<file path="src/rtl/uart_rxq_pkg.sv">
// uart_rxq_pkg: shared types and constants for the buffered UART receiver.
//   uart_state_t : receive FSM states
//   OSR          : oversampling ratio (ticks per bit)
//   SAMPLE_MID   : centre tick of the three-sample majority window
//   maj3()       : 2-of-3 majority vote
package uart_rxq_pkg;

    typedef enum logic [2:0] {
        IDLE,
        START,
        DATA,
        STOP,
        BREAK
    } uart_state_t;

    localparam int OSR        = 16;
    localparam int SAMPLE_MID = 8;

    function automatic logic maj3(input logic [2:0] s);
        return (s[0] & s[1]) | (s[0] & s[2]) | (s[1] & s[2]);
    endfunction

endpackage

</file>
<file path="src/rtl/sync_fifo.sv">
// sync_fifo: single-clock circular FIFO with show-ahead output.
//   clk, rst_ : clock, asynchronous active-low reset
//   we, din   : write strobe and data (ignored when full unless a pop happens too)
//   re        : read strobe (ignored when empty)
//   dout      : head entry; holds the last popped value while empty
//   full      : no free entry
//   empty     : no valid entry
//   count     : occupancy, wptr - rptr
module sync_fifo #(
    parameter int WIDTH = 8,
    parameter int DEPTH = 8
) (
    input  logic                     clk,
    input  logic                     rst_,
    input  logic                     we,
    input  logic [WIDTH-1:0]         din,
    input  logic                     re,
    output logic [WIDTH-1:0]         dout,
    output logic                     full,
    output logic                     empty,
    output logic [$clog2(DEPTH):0]   count
);

    localparam int AW = $clog2(DEPTH);

    logic [WIDTH-1:0] mem [DEPTH];
    // Pointers carry one extra wrap bit so full and empty are distinguishable.
    logic [AW:0]      wptr_q;
    logic [AW:0]      rptr_q;
    logic [WIDTH-1:0] last_q;
    logic             do_push;
    logic             do_pop;

    assign empty   = (wptr_q == rptr_q);
    assign full    = (wptr_q[AW] != rptr_q[AW]) && (wptr_q[AW-1:0] == rptr_q[AW-1:0]);
    assign do_pop  = re && !empty;
    // A pop in the same cycle frees the slot, so a push into a full FIFO is allowed then.
    assign do_push = we && (!full || do_pop);
    assign count   = wptr_q - rptr_q;
    assign dout    = empty ? last_q : mem[rptr_q[AW-1:0]];

    // NOTE: storage has no reset; only entries between the pointers are ever read.
    always_ff @(posedge clk) begin
        if (do_push) begin
            mem[wptr_q[AW-1:0]] <= din;
        end
    end

    // NOTE: sequential state uses non-blocking assignments so every flop samples
    // pre-edge values regardless of statement order.
    always_ff @(posedge clk or negedge rst_) begin
        if (!rst_) begin
            wptr_q <= '0;
            rptr_q <= '0;
            last_q <= '0;
        end else begin
            if (do_push) begin
                wptr_q <= wptr_q + (AW+1)'(1);
            end
            if (do_pop) begin
                rptr_q <= rptr_q + (AW+1)'(1);
                last_q <= mem[rptr_q[AW-1:0]];
            end
        end
    end

endmodule

</file>
<file path="src/rtl/uart_rxq.sv">
// uart_rxq: 8N1 UART receiver, 16x oversampled, feeding a receive FIFO.
//   clk, rst_ : system clock, asynchronous active-low reset
//   rx        : serial line (idle high, asynchronous)
//   re        : pop FIFO head when rxavail=1
//   clr       : clear sticky ferr/ovf (a same-cycle new error wins)
//   dout      : FIFO head byte (show-ahead)
//   rxavail   : FIFO not empty
//   count     : FIFO occupancy
//   ferr      : sticky framing error
//   ovf       : sticky overflow (received byte dropped)
module uart_rxq
    import uart_rxq_pkg::*;
#(
    parameter int CLK_HZ = 50_000_000,
    parameter int BAUD   = 115200,
    parameter int DEPTH  = 8
) (
    input  logic                   clk,
    input  logic                   rst_,
    input  logic                   rx,
    input  logic                   re,
    input  logic                   clr,
    output logic [7:0]             dout,
    output logic                   rxavail,
    output logic [$clog2(DEPTH):0] count,
    output logic                   ferr,
    output logic                   ovf
);

    // Rounded clocks per oversample tick.
    localparam int DIV   = (CLK_HZ + (BAUD * OSR) / 2) / (BAUD * OSR);
    localparam int DIV_W = $clog2(DIV + 1);

    localparam logic [3:0] S_LO    = 4'(SAMPLE_MID - 1);
    localparam logic [3:0] S_MID   = 4'(SAMPLE_MID);
    localparam logic [3:0] S_HI    = 4'(SAMPLE_MID + 1);
    localparam logic [3:0] BIT_END = 4'(OSR - 1);

    logic             rx_meta_q;
    logic             rx_sync_q;
    uart_state_t      state_q;
    uart_state_t      state_d;
    logic [DIV_W-1:0] div_q;
    logic [3:0]       os_q;
    logic [2:0]       bit_idx_q;
    logic [7:0]       shreg_q;
    logic [2:0]       samp_q;
    logic             tick;
    logic             vote_end;
    logic             vote_mid;
    logic             byte_push;
    logic             ferr_set;
    logic             ovf_set;
    logic             fifo_full;
    logic             fifo_empty;

    // Two-flop synchronizer; resets to the idle line level.
    always_ff @(posedge clk or negedge rst_) begin
        if (!rst_) begin
            rx_meta_q <= 1'b1;
            rx_sync_q <= 1'b1;
        end else begin
            rx_meta_q <= rx;
            rx_sync_q <= rx_meta_q;
        end
    end

    // Tick divider is parked in IDLE so the bit phase starts at the falling edge.
    assign tick = (state_q != IDLE) && (div_q == DIV_W'(DIV - 1));

    assign vote_end = maj3(samp_q);
    // The stop bit is decided on the third sample tick itself, so the live line
    // value stands in for the not-yet-registered third sample.
    assign vote_mid = maj3({rx_sync_q, samp_q[1:0]});

    always_ff @(posedge clk or negedge rst_) begin
        if (!rst_) begin
            state_q <= IDLE;
        end else begin
            state_q <= state_d;
        end
    end

    // NOTE: every output of this block gets a default first, so no path leaves
    // a variable unassigned and no latch is inferred.
    always_comb begin
        state_d   = state_q;
        byte_push = 1'b0;
        ferr_set  = 1'b0;
        unique case (state_q)
            IDLE: begin
                if (!rx_sync_q) begin
                    state_d = START;
                end
            end
            START: begin
                if (tick && os_q == BIT_END) begin
                    state_d = vote_end ? IDLE : DATA;
                end
            end
            DATA: begin
                if (tick && os_q == BIT_END && bit_idx_q == 3'd7) begin
                    state_d = STOP;
                end
            end
            STOP: begin
                if (tick && os_q == S_HI) begin
                    if (vote_mid) begin
                        byte_push = 1'b1;
                        state_d   = IDLE;
                    end else begin
                        ferr_set = 1'b1;
                        state_d  = BREAK;
                    end
                end
            end
            BREAK: begin
                if (rx_sync_q) begin
                    state_d = IDLE;
                end
            end
            default: state_d = IDLE;
        endcase
    end

    // Oversampling counters, sample capture and data shifter.
    always_ff @(posedge clk or negedge rst_) begin
        if (!rst_) begin
            div_q     <= '0;
            os_q      <= '0;
            bit_idx_q <= '0;
            shreg_q   <= '0;
            samp_q    <= '0;
        end else if (state_q == IDLE) begin
            div_q <= '0;
            os_q  <= '0;
        end else begin
            div_q <= tick ? '0 : div_q + DIV_W'(1);
            if (state_q == START) begin
                bit_idx_q <= '0;
            end
            if (tick) begin
                os_q <= os_q + 4'd1;
                if (os_q == S_LO)  samp_q[0] <= rx_sync_q;
                if (os_q == S_MID) samp_q[1] <= rx_sync_q;
                if (os_q == S_HI)  samp_q[2] <= rx_sync_q;
                if (state_q == DATA && os_q == BIT_END) begin
                    shreg_q   <= {vote_end, shreg_q[7:1]};
                    bit_idx_q <= bit_idx_q + 3'd1;
                end
            end
        end
    end

    // A push into a full FIFO is only lost when no pop frees a slot that cycle.
    assign ovf_set = byte_push && fifo_full && !re;

    always_ff @(posedge clk or negedge rst_) begin
        if (!rst_) begin
            ferr <= 1'b0;
            ovf  <= 1'b0;
        end else begin
            if (ferr_set)  ferr <= 1'b1;
            else if (clr)  ferr <= 1'b0;
            if (ovf_set)   ovf  <= 1'b1;
            else if (clr)  ovf  <= 1'b0;
        end
    end

    sync_fifo #(
        .WIDTH (8),
        .DEPTH (DEPTH)
    ) u_fifo (
        .clk   (clk),
        .rst_  (rst_),
        .we    (byte_push),
        .din   (shreg_q),
        .re    (re),
        .dout  (dout),
        .full  (fifo_full),
        .empty (fifo_empty),
        .count (count)
    );

    assign rxavail = !fifo_empty;

endmodule

</file>
<file path="config.mk">
export PLATFORM = ihp-sg13g2
export DESIGN_NAME = uart_rxq
export DESIGN_NICKNAME = d
export VERILOG_FILES = /design/src/rtl/uart_rxq_pkg.sv /design/src/rtl/sync_fifo.sv /design/src/rtl/uart_rxq.sv
export SDC_FILE = /design/constraint.sdc
export NUM_CORES = 1
export LEC_CHECK = 0
export BUFFER_PORTS_ARGS = -buffer_cell sg13g2_buf_2
export CORE_MARGIN = 20
export CORE_UTILIZATION = 50
export DETAILED_ROUTE_END_ITERATION = 8
export PLACE_DENSITY = 0.69
export SETUP_SLACK_MARGIN = 0.3
export SYNTH_ARGS = -nofsm -noshare
export SYNTH_HDL_FRONTEND = slang
export SYNTH_SLANG_ARGS = --single-unit
</file>
<file path="constraint.sdc">
create_clock -name clk -period 1.5 [get_ports clk]
set_clock_uncertainty 0.05 [all_clocks]
set_input_delay 0.075 -clock clk [delete_from_list [all_inputs] [get_ports clk]]
set_output_delay 0.075 -clock clk [all_outputs]
set_load 0.01 [all_outputs]
</file>
==> qor.txt, run 1 <==
GRT
--------------------------------------------------------------------------------
Overall overflow remaining after global route .....................            0
Largest net degree at the start of global routing .................           17
Number of antenna violations at the first check in global routing .            0
Global-route wire length before repair ............................    25,700 um
Total Routing Usage GR ............................................        7.17%
Vias in the first global route ....................................        3,804

ROUTE
--------------------------------------------------------------------------------
Overall routed net length .........................................    16,800 um
Routed Metal4 length ..............................................       424 um
Number of vias after detailed routing .............................        3,602
Metal3 wirelength from detailed routing ...........................      7400 um
Number of DRC markers in iteration 0 ..............................          168
Post-route Metal2 wirelength ......................................      9010 um
Final routed DRC violation total ..................................            0
Ratio of routed vias to standard cells ............................         5.95
Final routed wire length divided by cell count ....................      27.8 um
Number of antenna-violating nets in the routed design .............            0
Detailed-router iteration count before antenna repair .............            4

CLOCKING
--------------------------------------------------------------------------------
Clock transition at the registers of the reported paths ...........      0.03 ns
Worst-skew pair later-pin latency .................................      0.29 ns
Htree depth .......................................................            4
Maximum number of buffers from clock root to sink .................            2
TritonCTS buffer count ............................................           17
CTS tree ..........................................................         done
Root buffer cell .................................................. sg13g2_buf_8
Clock Sink Count ..................................................          110

YOSYS
--------------------------------------------------------------------------------
Cell with the most instances after synthesis ...................... sg13g2_dfrbpq_1
Synth Flop Type ................................................... sg13g2_dfrbpq_1
Synthesis-stage register bit count ................................          110
Count of yosys warnings during synthesis ..........................            1
Fraction of the yosys area taken by sequential cells ..............        55.4%
Average size of a mapped cell .....................................    23.6 um^2
Mapped Area .......................................................    9730 um^2
Cell type with the highest aggregate area in the netlist .......... sg13g2_dfrbpq_1
Syn Inst Count ....................................................          412
Unique masters post-synth .........................................           36
Biggest area contributors in the synthesized netlist .............. sg13g2_dfrbpq_1 (55%), sg13g2_mux2_1 (18%), sg13g2_mux4_1 (6.3%)
Top cells by count, synth ......................................... sg13g2_dfrbpq_1 (110), sg13g2_mux2_1 (96), sg13g2_nor2_1 (21), sg13g2_buf_1 (19), sg13g2_mux4_1 (16)
Area share of the largest cell type after synthesis ...............        55.4%

TIMING
--------------------------------------------------------------------------------
Final max-slew violation count ....................................            0
Transition at the pin with the smallest max-transition slack ......     0.293 ns
Final cycle utilization of the critical path ......................        96.4%
Final count of hold timing violations .............................            0
Worst max-slew margin expressed relative to the limit .............        88.3%
Setup repair after global routing missed its margin ...............          yes
Number of max-fanout violations in the final report ...............            1
Final setup violating endpoints ...................................            0
Post-layout min period ............................................      1.45 ns
Maximum operating frequency .......................................      692 MHz

CELLS AND AREA
--------------------------------------------------------------------------------
Fraction of layout cells with a size suffix above 1 ...............        21.0%
Post-synthesis to final-layout area growth ........................        25.6%
Area of combinational cells with multiple inputs ..................    3920 um^2
Sequential Area ...................................................    5420 um^2
ANT cells .........................................................            0
Number of fill cells in the layout ................................          846
Final design area excluding fillers ...............................  12,200 um^2
Net count of the finished layout ..................................          599
Finished Core Util ................................................        64.5%

CRITICAL PATH
--------------------------------------------------------------------------------
Buffers and inverters on the worst path ...........................            3
Crit path cell chain .............................................. buf_1, buf_8, mux4_1, mux2_1, mux2_1, buf_2
Dominant cell type by count on the critical path .................. sg13g2_mux2_1
CP Data Required Time .............................................      1.37 ns
Delay contributed by the slowest stage of the critical path .......      0.22 ns
Largest delay contributor family on the critical path ............. multiplexers
Worst setup SP type ...............................................     register
CP endpoint kind .................................................. primary output
Highest-delay cell along the critical path ........................ sg13g2_dfrbpq_2
CP Class .......................................................... register to primary output
Max FO, Critical Path .............................................            6
Arrival time worst endpoint .......................................      1.32 ns

DIE
--------------------------------------------------------------------------------
Io pins ...........................................................           20
Die Outline Area ..................................................  32,200 um^2
# Taps ............................................................            0
DIE HEIGHT ........................................................       179 um
Starting Density ..................................................        51.3%
Placeable core region .............................................  18,900 um^2
Die Width .........................................................       179 um
Floorplan row count ...............................................           36

PLACEMENT
--------------------------------------------------------------------------------
Final Wtd Congestion ..............................................        0.463
Hpwl dp ...........................................................    10,700 um
Total of buffers placed on input and output ports .................           19
Cell area after placement .........................................  10,400 um^2

OUTCOME
--------------------------------------------------------------------------------
Violated checks ................................................... max-fanout violations
Outcome ........................................................... complete, but fails checks

POWER AND IR DROP
--------------------------------------------------------------------------------
Power per cell area ...............................................  584 nW/um^2
Design Power ......................................................      7.14 mW
Static leakage ....................................................       521 nW
VDD IR-drop max ...................................................      7560 uV

JOB
--------------------------------------------------------------------------------
Total of max-cap violations .......................................            0

HOLD PATH
--------------------------------------------------------------------------------
Classification of the worst-slack hold path ....................... input port to register

## path summary, 6_finish.rpt
path | cells past startpoint | to | from | slack, ns
worst max-delay path | 6 | dout[7] | u_fifo.rptr_q[0]$_DFFE_PN0P_ | 0.05
worst min-delay path | 4 | u_fifo.rptr_q[0]$_DFFE_PN0P_ | re | 0.1
worst max register to register | 11 | u_fifo.rptr_q[2]$_DFFE_PN0P_ | u_fifo.wptr_q[2]$_DFFE_PN0P_ | 0.07
worst min register to register | 0 | rx_sync_q$_DFF_PN1_ | rx_meta_q$_DFF_PN1_ | 0.14
max in group asynchronous | 4 | u_fifo.last_q[4]$_DFFE_PN0P_ | rst_ | 0.61
min in group asynchronous | 2 | div_q[4]$_DFF_PN0_ | rst_ | 0.35
## cells by family after synthesis
logic type	count (synthesis)	share of synthesized area, %
muxes	112	24.2
xor gates and xnor gates	23	3.43
AOI/OAI and AO/OA	22	2.26
other	1	0.0746
and+or+nand+nor	96	9.72
buffers and inverters	48	4.93
DFF	110	55.4
## power by group
part | total, mW | switching (mW) | internal (mW)
Combinational | 0.435 | 0.217 | 0.217
Sequential | 4.18 | 0.0582 | 4.12
Clock | 2.52 | 0.838 | 1.68
Total | 7.14 | 1.11 | 6.02
## layout make-up
cell class,count,share of cell area [%]
clock buffers,28,6.79
clock inverters,2,0.0891
inverters,7,0.312
multi-input cells,253,32.1
flip-flops and latches,110,44.4
tie cells,64,3.80
repair buffers,141,12.6
## tightest hold or removal path, cell delays in order
cell and delay, ns:
sg13g2_buf_2 0.06, sg13g2_and2_2 0.12, sg13g2_buf_8 0.10, sg13g2_xor2_1 0.05
## placed cells by master (no fill, tap or decap), drive strengths merged, types with 3 or more instances in the layout
master	synthesis	layout
a21o	3	3
a21oi	3	3
and2	4	4
and3	3	3
buf	41	166
dfrbpq	110	110
dlygate4sd3	0	3
inv	7	9
mux2	96	96
mux4	16	16
nand2	14	14
nand2b	8	8
nand3	9	9
nand3b	3	3
nand4	7	7
nor2	21	21
nor2b	7	7
nor3	9	9
nor4	7	7
o21ai	13	13
tiehi	1	64
xnor2	15	15
xor2	8	8
## per-stage QoR
step,setup slack [ns],TNS [ns],cells,hold WS (ns)
finish,0.0545,0,605,0.100
global route,-0.0449,-0.293,605,0.0740
CTS,0.0765,0,586,0.0599
detailed placement,0.0998,0,507,0.136
global placement,0.111,0,507,0.134
floorplan,0.253,0,475,0.0758
## per-layer routing
| layer | part of all wire (%) | up-vias | track usage (%) |
|---|---|---|---|
| Metal5 | 0 | - | 0 |
| Metal4 | 2.5 | 0 | 0.0995 |
| Metal3 | 44 | 61 | 11.6 |
| Metal2 | 53 | 1676 | 17.6 |
| Metal1 | - | 1865 | - |
## sequential cells by signal, summed over array words and instances (netlist names)
register       cells
bit_idx_q          3
div_q              5
ferr               1
os_q               4
ovf                1
rx_meta_q          1
rx_sync_q          1
samp_q             3
shreg_q            8
state_q            3
u_fifo.last_q      8
u_fifo.mem        64
u_fifo.rptr_q      4
u_fifo.wptr_q      4
## repair_timing
| item | 4_1_cts | 5_1_grt |
|---|---|---|
| endpoints found under the setup margin | 96 | 114 |
| hold buffers | 3 | 0 |
| setup buffers | 46 | 19 |
| pin swaps | 25 | 27 |
| hold endpoints to repair | 7 | 0 |
| gates resized for setup | 72 | 31 |
Power figures use the tool's default switching activity.
==> run 2, diff against run 1 <==
--- a/config.mk
+++ b/config.mk
@@ -5,8 +5,9 @@
 export SDC_FILE = /design/constraint.sdc
 export NUM_CORES = 1
 export LEC_CHECK = 0
+export ABC_AREA = 1
 export BUFFER_PORTS_ARGS = -buffer_cell sg13g2_buf_2
-export CORE_MARGIN = 20
+export CORE_MARGIN = 25
 export CORE_UTILIZATION = 50
 export DETAILED_ROUTE_END_ITERATION = 8
 export PLACE_DENSITY = 0.69
==> qor.txt, run 2 <==
OUTCOME
--------------------------------------------------------------------------------
Outcome ........................................................... complete, but fails checks   unchanged
Violated checks ................................................... max-fanout violations, negative setup slack   was max-fanout violations

TIMING
--------------------------------------------------------------------------------
Setup repair after global routing missed its margin ...............          yes   unchanged
Final count of hold timing violations .............................            0   unchanged
Post-layout min period ............................................      1.61 ns   was 1.45 ns
Final cycle utilization of the critical path ......................         107%   was 96.4%
Fin worst setup slack .............................................    -0.106 ns   was 0.0545 ns
Transition at the pin with the smallest max-transition slack ......     0.239 ns   was 0.293 ns
Final setup violating endpoints ...................................           79   was 0
Worst max-slew margin expressed relative to the limit .............        90.5%   was 88.3%
Maximum operating frequency .......................................      623 MHz   was 692 MHz
Final max-slew violation count ....................................            0   unchanged
Number of max-fanout violations in the final report ...............            1   unchanged

CRITICAL PATH
--------------------------------------------------------------------------------
CP Data Required Time .............................................      1.37 ns   about the same
Arrival time worst endpoint .......................................      1.48 ns   was 1.32 ns
CP Class .......................................................... register to primary output   unchanged
Highest-delay cell along the critical path ........................ sg13g2_dfrbpq_2   unchanged
Delay contributed by the slowest stage of the critical path .......      0.24 ns   was 0.22 ns
Crit path cell chain .............................................. buf_8, xor2_1, nor2_2, nand3_1, buf_2, buf_8, o21ai_1, buf_2   was buf_1, buf_8, mux4_1, mux2_1, mux2_1, buf_2
Depth of the worst register-to-register path ......................           16   was 11
CP endpoint kind .................................................. primary output   unchanged
Worst setup SP type ...............................................     register   unchanged
Minimum setup slack among reg-to-reg paths ........................     -0.10 ns   was 0.07 ns
R2r startpoint .................................................... u_fifo.rptr_q[0]$_DFFE_PN0P_   was u_fifo.wptr_q[2]$_DFFE_PN0P_
Critical register-to-register path endpoint ....................... u_fifo.last_q[4]$_DFFE_PN0P_   was u_fifo.rptr_q[2]$_DFFE_PN0P_
Max FO, Critical Path .............................................            8   was 6

GRT
--------------------------------------------------------------------------------
Number of antenna violations at the first check in global routing .            0   unchanged
Global-route wire length before repair ............................    29,700 um   was 25,700 um
Total Routing Usage GR ............................................        7.06%   was 7.17%
Vias in the first global route ....................................        4,733   was 3,804
Overall overflow remaining after global route .....................            0   unchanged
Largest net degree at the start of global routing .................           17   unchanged

ROUTE
--------------------------------------------------------------------------------
Overall routed net length .........................................    19,400 um   was 16,800 um
Number of DRC markers in iteration 0 ..............................          272   was 168
Routed Metal4 length ..............................................       884 um   was 424 um
Final routed wire length divided by cell count ....................      23.2 um   was 27.8 um
Ratio of routed vias to standard cells ............................         5.70   was 5.95
Detailed-router iteration count before antenna repair .............            4   unchanged
Post-route Metal2 wirelength ......................................      9980 um   was 9010 um
Number of antenna-violating nets in the routed design .............            0   unchanged
Metal3 wirelength from detailed routing ...........................      8480 um   was 7400 um
Final routed DRC violation total ..................................            0   unchanged
Number of vias after detailed routing .............................        4,754   was 3,602

YOSYS
--------------------------------------------------------------------------------
Mapped Area .......................................................    9680 um^2   was 9730 um^2
Synthesis-stage register bit count ................................          110   unchanged
Syn Inst Count ....................................................          604   was 412
Area share of the largest cell type after synthesis ...............        55.7%   was 55.4%
Top cells by count, synth ......................................... sg13g2_nand2_1 (137), sg13g2_dfrbpq_1 (110), sg13g2_o21ai_1 (85), sg13g2_nand3_1 (47), sg13g2_inv_1 (42)   was sg13g2_dfrbpq_1 (110), sg13g2_mux2_1 (96), sg13g2_nor2_1 (21), sg13g2_buf_1 (19), sg13g2_mux4_1 (16)
Cell with the most instances after synthesis ...................... sg13g2_nand2_1   was sg13g2_dfrbpq_1
Cell type with the highest aggregate area in the netlist .......... sg13g2_dfrbpq_1   unchanged
Biggest area contributors in the synthesized netlist .............. sg13g2_dfrbpq_1 (56%), sg13g2_nand2_1 (10%), sg13g2_o21ai_1 (8.0%)   was sg13g2_dfrbpq_1 (55%), sg13g2_mux2_1 (18%), sg13g2_mux4_1 (6.3%)
Fraction of the yosys area taken by sequential cells ..............        55.7%   was 55.4%
Unique masters post-synth .........................................           29   was 36
Count of yosys warnings during synthesis ..........................            1   unchanged
Average size of a mapped cell .....................................    16.0 um^2   was 23.6 um^2
Synth Flop Type ................................................... sg13g2_dfrbpq_1   unchanged

CELLS AND AREA
--------------------------------------------------------------------------------
Finished Core Util ................................................        67.0%   was 64.5%
ANT cells .........................................................            0   unchanged
Net count of the finished layout ..................................          826   was 599
Final design area excluding fillers ...............................  12,600 um^2   was 12,200 um^2
Leading cell types in the layout, fill and taps excluded .......... sg13g2_dfrbpq_1 (100), sg13g2_buf_1 (89), sg13g2_nand2_1 (86), sg13g2_o21ai_1 (85)   was sg13g2_mux2_1 (96), sg13g2_dfrbpq_1 (92), sg13g2_buf_1 (84), sg13g2_tiehi (64), sg13g2_buf_2 (37)
Commonest non-fill, non-tap cell in the layout .................... sg13g2_dfrbpq_1   was sg13g2_mux2_1
Fraction of layout cells with a size suffix above 1 ...............        25.9%   was 21.0%
Number of flip-flops under the largest register name ..............           64   unchanged
Post-synthesis to final-layout area growth ........................        30.3%   was 25.6%

DIE
--------------------------------------------------------------------------------
# Taps ............................................................            0   unchanged
Io pins ...........................................................           20   unchanged
Die Outline Area ..................................................  35,800 um^2   was 32,200 um^2
Placeable core region .............................................  18,800 um^2   was 18,900 um^2
Starting Density ..................................................        51.4%   was 51.3%
DIE HEIGHT ........................................................       189 um   was 179 um
Floorplan row count ...............................................           36   unchanged
Die Width .........................................................       189 um   was 179 um

PLACEMENT
--------------------------------------------------------------------------------
Total of buffers placed on input and output ports .................           19   unchanged
Final Wtd Congestion ..............................................        0.514   was 0.463
Pre-CTS worst setup slack .........................................    0.0383 ns   was 0.0998 ns
Cell area after placement .........................................  10,500 um^2   was 10,400 um^2
Hpwl dp ...........................................................    13,100 um   was 10,700 um

POWER AND IR DROP
--------------------------------------------------------------------------------
Combinational fraction of design power ............................         6.1%   about the same
Clock network fraction of total power .............................        26.8%   was 35.3%
Design Power ......................................................      6.07 mW   was 7.14 mW
Net Sw Frac .......................................................        16.6%   was 15.6%
Cell internal pwr .................................................      5.07 mW   was 6.02 mW
Sequential share of power .........................................        67.1%   was 58.6%
Switch Pwr ........................................................      1.01 mW   was 1.11 mW
VDD IR-drop max ...................................................      4390 uV   was 7560 uV
Power per cell area ...............................................  482 nW/um^2   was 584 nW/um^2
Static leakage ....................................................       479 nW   was 521 nW

CLOCKING
--------------------------------------------------------------------------------
Htree depth .......................................................            4   unchanged
TritonCTS buffer count ............................................           17   unchanged
Clock Sink Count ..................................................          110   unchanged
Root buffer cell .................................................. sg13g2_buf_4   was sg13g2_buf_8
Worst-skew pair later-pin latency .................................      0.34 ns   was 0.29 ns
Maximum number of buffers from clock root to sink .................            2   unchanged
Clock transition at the registers of the reported paths ...........      0.04 ns   was 0.03 ns
CTS tree ..........................................................         done   unchanged

JOB
--------------------------------------------------------------------------------
Total of max-cap violations .......................................            0   unchanged

HOLD PATH
--------------------------------------------------------------------------------
Worst Hold Endpoint ............................................... rx_sync_q$_DFF_PN1_   was u_fifo.rptr_q[0]$_DFFE_PN0P_
Min-Delay Startpoint .............................................. rx_meta_q$_DFF_PN1_   was re
Classification of the worst-slack hold path ....................... register to register   was input port to register
WHS Path Cells ....................................................            0   was 4

[run 2: cell type report]
type,instances,area (um^2)
inverters,47,288
tie cells,64,464
clock inverters,2,10.9
fillers,863,6200
flip-flops and latches,110,5410
multi-input cells,421,4030
clock buffers,30,486
repair buffers,160,1930
[run 2: metrics by stage]
| step | TNS, ns | std cells | hold WS (ns) |
|---|---|---|---|
| 6_report | -4.45 | 834 | 0.155 |
| 5_1_grt | -11.66 | 834 | 0.148 |
| 4_1_cts | -0.443 | 808 | 0.147 |
| 3_5_place_dp | 0 | 719 | 0.136 |
| 3_3_place_gp | 0 | 719 | 0.137 |
| 2_1_floorplan | 0 | 667 | 0.0758 |
[run 2: routing by layer]
| layer | up-vias | global-route usage [%] | share of wire, % |
|---|---|---|---|
| Metal1 | 2458 | - | - |
| Metal2 | 2168 | 17.1 | 52 |
| Metal3 | 122 | 11.7 | 44 |
| Metal4 | 6 | 0.0866 | 4.6 |
| Metal5 | - | 0 | 0.12 |
[run 2: how the worst max path moves through the flow]
| stage | startpoint | to | slack (ns) |
|---|---|---|---|
| after global placement | div_q[0]$_DFF_PN0_ | u_fifo.mem[1][6]$_DFFE_PP_ | 0.08 |
| after detailed placement | samp_q[1]$_DFFE_PN0P_ | u_fifo.mem[1][2]$_DFFE_PP_ | 0.04 |
| final | u_fifo.rptr_q[1]$_DFFE_PN0P_ | dout[3] | -0.11 |
| after CTS | u_fifo.rptr_q[0]$_DFFE_PN0P_ | dout[4] | -0.07 |
| after floorplan | div_q[0]$_DFF_PN0_ | u_fifo.mem[1][1]$_DFFE_PP_ | 0.25 |
| after global routing | u_fifo.rptr_q[1]$_DFFE_PN0P_ | u_fifo.last_q[2]$_DFFE_PN0P_ | -0.23 |
[run 2: cells by family after synthesis]
family / count (synthesis) / synth area share, %
other: 1 / 0.0750
flip-flops: 110 / 55.7
XOR/XNOR: 13 / 1.95
AND/OR/NAND/NOR: 284 / 24.0
AO/OA/AOI/OAI: 124 / 12.3
buffers and inverters: 72 / 5.93
[run 2: power by group through the flow]
stage	Sequential [mW]	Clock, mW	Combinational [mW]
final	4.07	1.63	0.371
after global routing	4.08	1.77	0.414
after CTS	4.07	1.66	0.342
after detailed placement	4.11	0	0.291
after global placement	4.11	0	0.278
after floorplan	4.10	0	0.220
[run 2: what timing repair did]
item / in CTS / in global routing
hold buffers: 4 / 0
setup buffers: 53 / 26
resized for setup: 124 / 69
setup endpoints to repair: 100 / 110
hold endpoints to repair: 9 / 0
pin swaps: 36 / 24
[run 2: worst max-delay path: cells and delay by family (launching register included)]
kind            cells  cell delay [ns]
buf+inv             4             0.45
simple gates        2             0.24
flops               1             0.24
xor+xnor            1             0.12
compound gates      1             0.10
==> run 3, diff against run 2 <==
--- a/config.mk
+++ b/config.mk
@@ -9,6 +9,7 @@
 export BUFFER_PORTS_ARGS = -buffer_cell sg13g2_buf_2
 export CORE_MARGIN = 25
 export CORE_UTILIZATION = 50
+export CTS_BUF_LIST = sg13g2_buf_8
 export DETAILED_ROUTE_END_ITERATION = 8
 export PLACE_DENSITY = 0.69
 export SETUP_SLACK_MARGIN = 0.3
==> qor.txt, run 3 (synthesis results as in run 2) <==
OUTCOME
--------------------------------------------------------------------------------
Outcome ........................................................... complete, but fails checks   unchanged
Violated checks ................................................... max-fanout violations, negative setup slack   unchanged

TIMING
--------------------------------------------------------------------------------
Worst max-slew margin expressed relative to the limit .............        90.3%   was 90.5%
Fin Hold WS .......................................................     0.104 ns   was 0.155 ns
Post-layout min period ............................................      1.60 ns   was 1.61 ns
Final count of hold timing violations .............................            0   unchanged
Maximum operating frequency .......................................      624 MHz   was 623 MHz
Number of max-fanout violations in the final report ...............            1   unchanged
Transition at the pin with the smallest max-transition slack ......     0.244 ns   was 0.239 ns
Final max-slew violation count ....................................            0   unchanged
Final cycle utilization of the critical path ......................         107%   about the same
Fin worst setup slack .............................................    -0.104 ns   was -0.106 ns
Final setup violating endpoints ...................................            2   was 79
Setup repair after global routing missed its margin ...............          yes   unchanged

CRITICAL PATH
--------------------------------------------------------------------------------
CP Class .......................................................... register to register   was register to primary output
CP endpoint kind ..................................................     register   was primary output
Worst setup SP type ...............................................     register   unchanged
Worst setup startpoint ............................................ u_fifo.rptr_q[0]$_DFFE_PN0P_   was u_fifo.rptr_q[1]$_DFFE_PN0P_
Highest-delay cell along the critical path ........................ sg13g2_dfrbpq_2   unchanged
CP Data Required Time .............................................      1.55 ns   was 1.37 ns
Crit path cell chain .............................................. buf_8, nor2_2, buf_8, buf_8, a221oi_1, a22oi_1, buf_1, buf_1, buf_1, buf_1, buf_1, nand2_1, o21ai_1   was buf_8, xor2_1, nor2_2, nand3_1, buf_2, buf_8, o21ai_1, buf_2
Max FO, Critical Path .............................................            6   was 8
Delay contributed by the slowest stage of the critical path .......      0.23 ns   was 0.24 ns
R2r startpoint .................................................... u_fifo.rptr_q[0]$_DFFE_PN0P_   unchanged
Arrival time worst endpoint .......................................      1.66 ns   was 1.48 ns
Dominant cell type by count on the critical path .................. sg13g2_buf_1

ROUTE
--------------------------------------------------------------------------------
Detailed-router iteration count before antenna repair .............            4   unchanged
Final routed DRC violation total ..................................            0   unchanged
Top routing layer used ............................................       Metal4   was Metal5
Number of vias after detailed routing .............................        4,655   was 4,754
Number of antenna-violating nets in the routed design .............            0   unchanged
Number of DRC markers in iteration 0 ..............................          262   was 272
Post-route Metal2 wirelength ......................................      9810 um   was 9980 um
Metal3 wirelength from detailed routing ...........................      8510 um   was 8480 um
Final routed wire length divided by cell count ....................      23.0 um   was 23.2 um
Routed Metal4 length ..............................................       757 um   was 884 um
Ratio of routed vias to standard cells ............................         5.62   was 5.70
Overall routed net length .........................................    19,100 um   was 19,400 um

DIE
--------------------------------------------------------------------------------
Starting Density ..................................................        51.4%   unchanged
DIE HEIGHT ........................................................       189 um   unchanged
Die Outline Area ..................................................  35,800 um^2   unchanged
Floorplan row count ...............................................           36   unchanged
Die Width .........................................................       189 um   unchanged
# Taps ............................................................            0   unchanged
Placeable core region .............................................  18,800 um^2   unchanged
Io pins ...........................................................           20   unchanged

HOLD PATH
--------------------------------------------------------------------------------
Classification of the worst-slack hold path ....................... input port to register   was register to register
Min-Delay Startpoint ..............................................           re   was rx_meta_q$_DFF_PN1_

PLACEMENT
--------------------------------------------------------------------------------
Hpwl dp ...........................................................    13,100 um   unchanged
Final Wtd Congestion ..............................................        0.514   unchanged
Placed Cells incl. Taps ...........................................          719   unchanged
Total of buffers placed on input and output ports .................           19   unchanged

CELLS AND AREA
--------------------------------------------------------------------------------
Non-Filler Instances ..............................................          829   was 834
ANT cells .........................................................            0   unchanged
Fraction of layout cells with a size suffix above 1 ...............        25.0%   was 25.9%
Commonest non-fill, non-tap cell in the layout .................... sg13g2_dfrbpq_1   unchanged
Number of flip-flops under the largest register name ..............           64   unchanged
Finished Core Util ................................................        66.5%   was 67.0%
Leading cell types in the layout, fill and taps excluded .......... sg13g2_dfrbpq_1 (99), sg13g2_nand2_1 (95), sg13g2_o21ai_1 (85), sg13g2_buf_1 (74), sg13g2_tiehi (64)   was sg13g2_dfrbpq_1 (100), sg13g2_buf_1 (89), sg13g2_nand2_1 (86), sg13g2_o21ai_1 (85)
Post-synthesis to final-layout area growth ........................        29.3%   was 30.3%
Net count of the finished layout ..................................          821   was 826

GRT
--------------------------------------------------------------------------------
Global-route wire length before repair ............................    29,100 um   was 29,700 um
Overall overflow remaining after global route .....................            0   unchanged
Vias in the first global route ....................................        4,686   was 4,733
Largest net degree at the start of global routing .................           17   unchanged
Total Routing Usage GR ............................................        6.89%   was 7.06%
Number of antenna violations at the first check in global routing .            0   unchanged

POWER AND IR DROP
--------------------------------------------------------------------------------
Static leakage ....................................................       484 nW   was 479 nW
Power per cell area ...............................................  486 nW/um^2   was 482 nW/um^2
VDD IR-drop max ...................................................      9540 uV   was 4390 uV

CLOCKING
--------------------------------------------------------------------------------
Root buffer cell .................................................. sg13g2_buf_8   was sg13g2_buf_4
Clock Sink Count ..................................................          110   unchanged
Maximum number of buffers from clock root to sink .................            2   unchanged
CTS tree ..........................................................         done   unchanged
TritonCTS buffer count ............................................           17   unchanged
Worst-skew pair later-pin latency .................................      0.23 ns   was 0.34 ns
Htree depth .......................................................            4   unchanged
Clock transition at the registers of the reported paths ...........      0.04 ns   about the same

JOB
--------------------------------------------------------------------------------
Total of max-cap violations .......................................            0   unchanged

## run 3: changes by cell type in the layout (fill, tap and decap cells not counted), sizes merged
cell         delta
buf            -17
dlygate4sd3     -1
inv            +13
## run 3: layout make-up
type | count | area (um^2)
tie cells | 64 | 464
clock inverters | 15 | 81.6
fillers | 866 | 6300
multi-input cells | 421 | 4000
repair buffers | 155 | 1870
inverters | 47 | 294
clock buffers | 17 | 401
flip-flops and latches | 110 | 5410
## run 3: final timing paths
| kind | depth (start not counted) | slack (ns) | end |
|---|---|---|---|
| min in group asynchronous | 2 | 0.35 | bit_idx_q[1]$_DFFE_PN0N_ |
| worst max register to register | 13 | -0.10 | u_fifo.last_q[4]$_DFFE_PN0P_ |
| max in group asynchronous | 4 | 0.50 | os_q[0]$_DFFE_PN0P_ |
| worst max-delay path | 13 | -0.10 | u_fifo.last_q[4]$_DFFE_PN0P_ |
| worst min register to register | 0 | 0.15 | rx_sync_q$_DFF_PN1_ |
| worst min-delay path | 4 | 0.10 | u_fifo.last_q[4]$_DFFE_PN0P_ |
## run 3: per-stage QoR
stage | total power [mW] | TNS, ns | cell area, um^2 | setup WS [ns]
floorplan | 4.32 | 0 | 10100 | 0.246
global placement | 4.39 | 0 | 10500 | 0.0775
detailed placement | 4.41 | 0 | 10500 | 0.0383
CTS | 6.05 | 0 | 11900 | 0.0312
global route | 6.25 | -1.75 | 12500 | -0.156
finish | 6.08 | -0.115 | 12500 | -0.104
## run 3: power breakdown
part	total, mW	switching (mW)	internal [mW]
clock	1.60	0.746	0.858
sequential	4.08	0.0446	4.03
combinational	0.395	0.250	0.145
total	6.08	1.04	5.04
## run 3: repair_timing
item | CTS | global route
cloned | 0 | 0
pin swaps | 36 | 29
hold buffers | 3 | 0
setup endpoints to repair | 100 | 107
setup buffers | 44 | 31
resized for setup | 114 | 73
hold endpoints to repair | 5 | 0
## run 3: routing by layer
| layer | GRT usage [%] | vias to the layer above |
|---|---|---|
| Metal4 | 0.0990 | 0 |
| Metal5 | 0 | - |
| Metal1 | - | 2454 |
| Metal3 | 11.6 | 96 |
| Metal2 | 16.4 | 2105 |
## run 3: worst max-delay path: cells and delay by family, from the launching register on
family / cells / cell delay (ns)
AOI/OAI and AO/OA: 3 / 0.33
buffers and inverters: 8 / 0.70
DFF: 1 / 0.23
and+or+nand+nor: 2 / 0.16
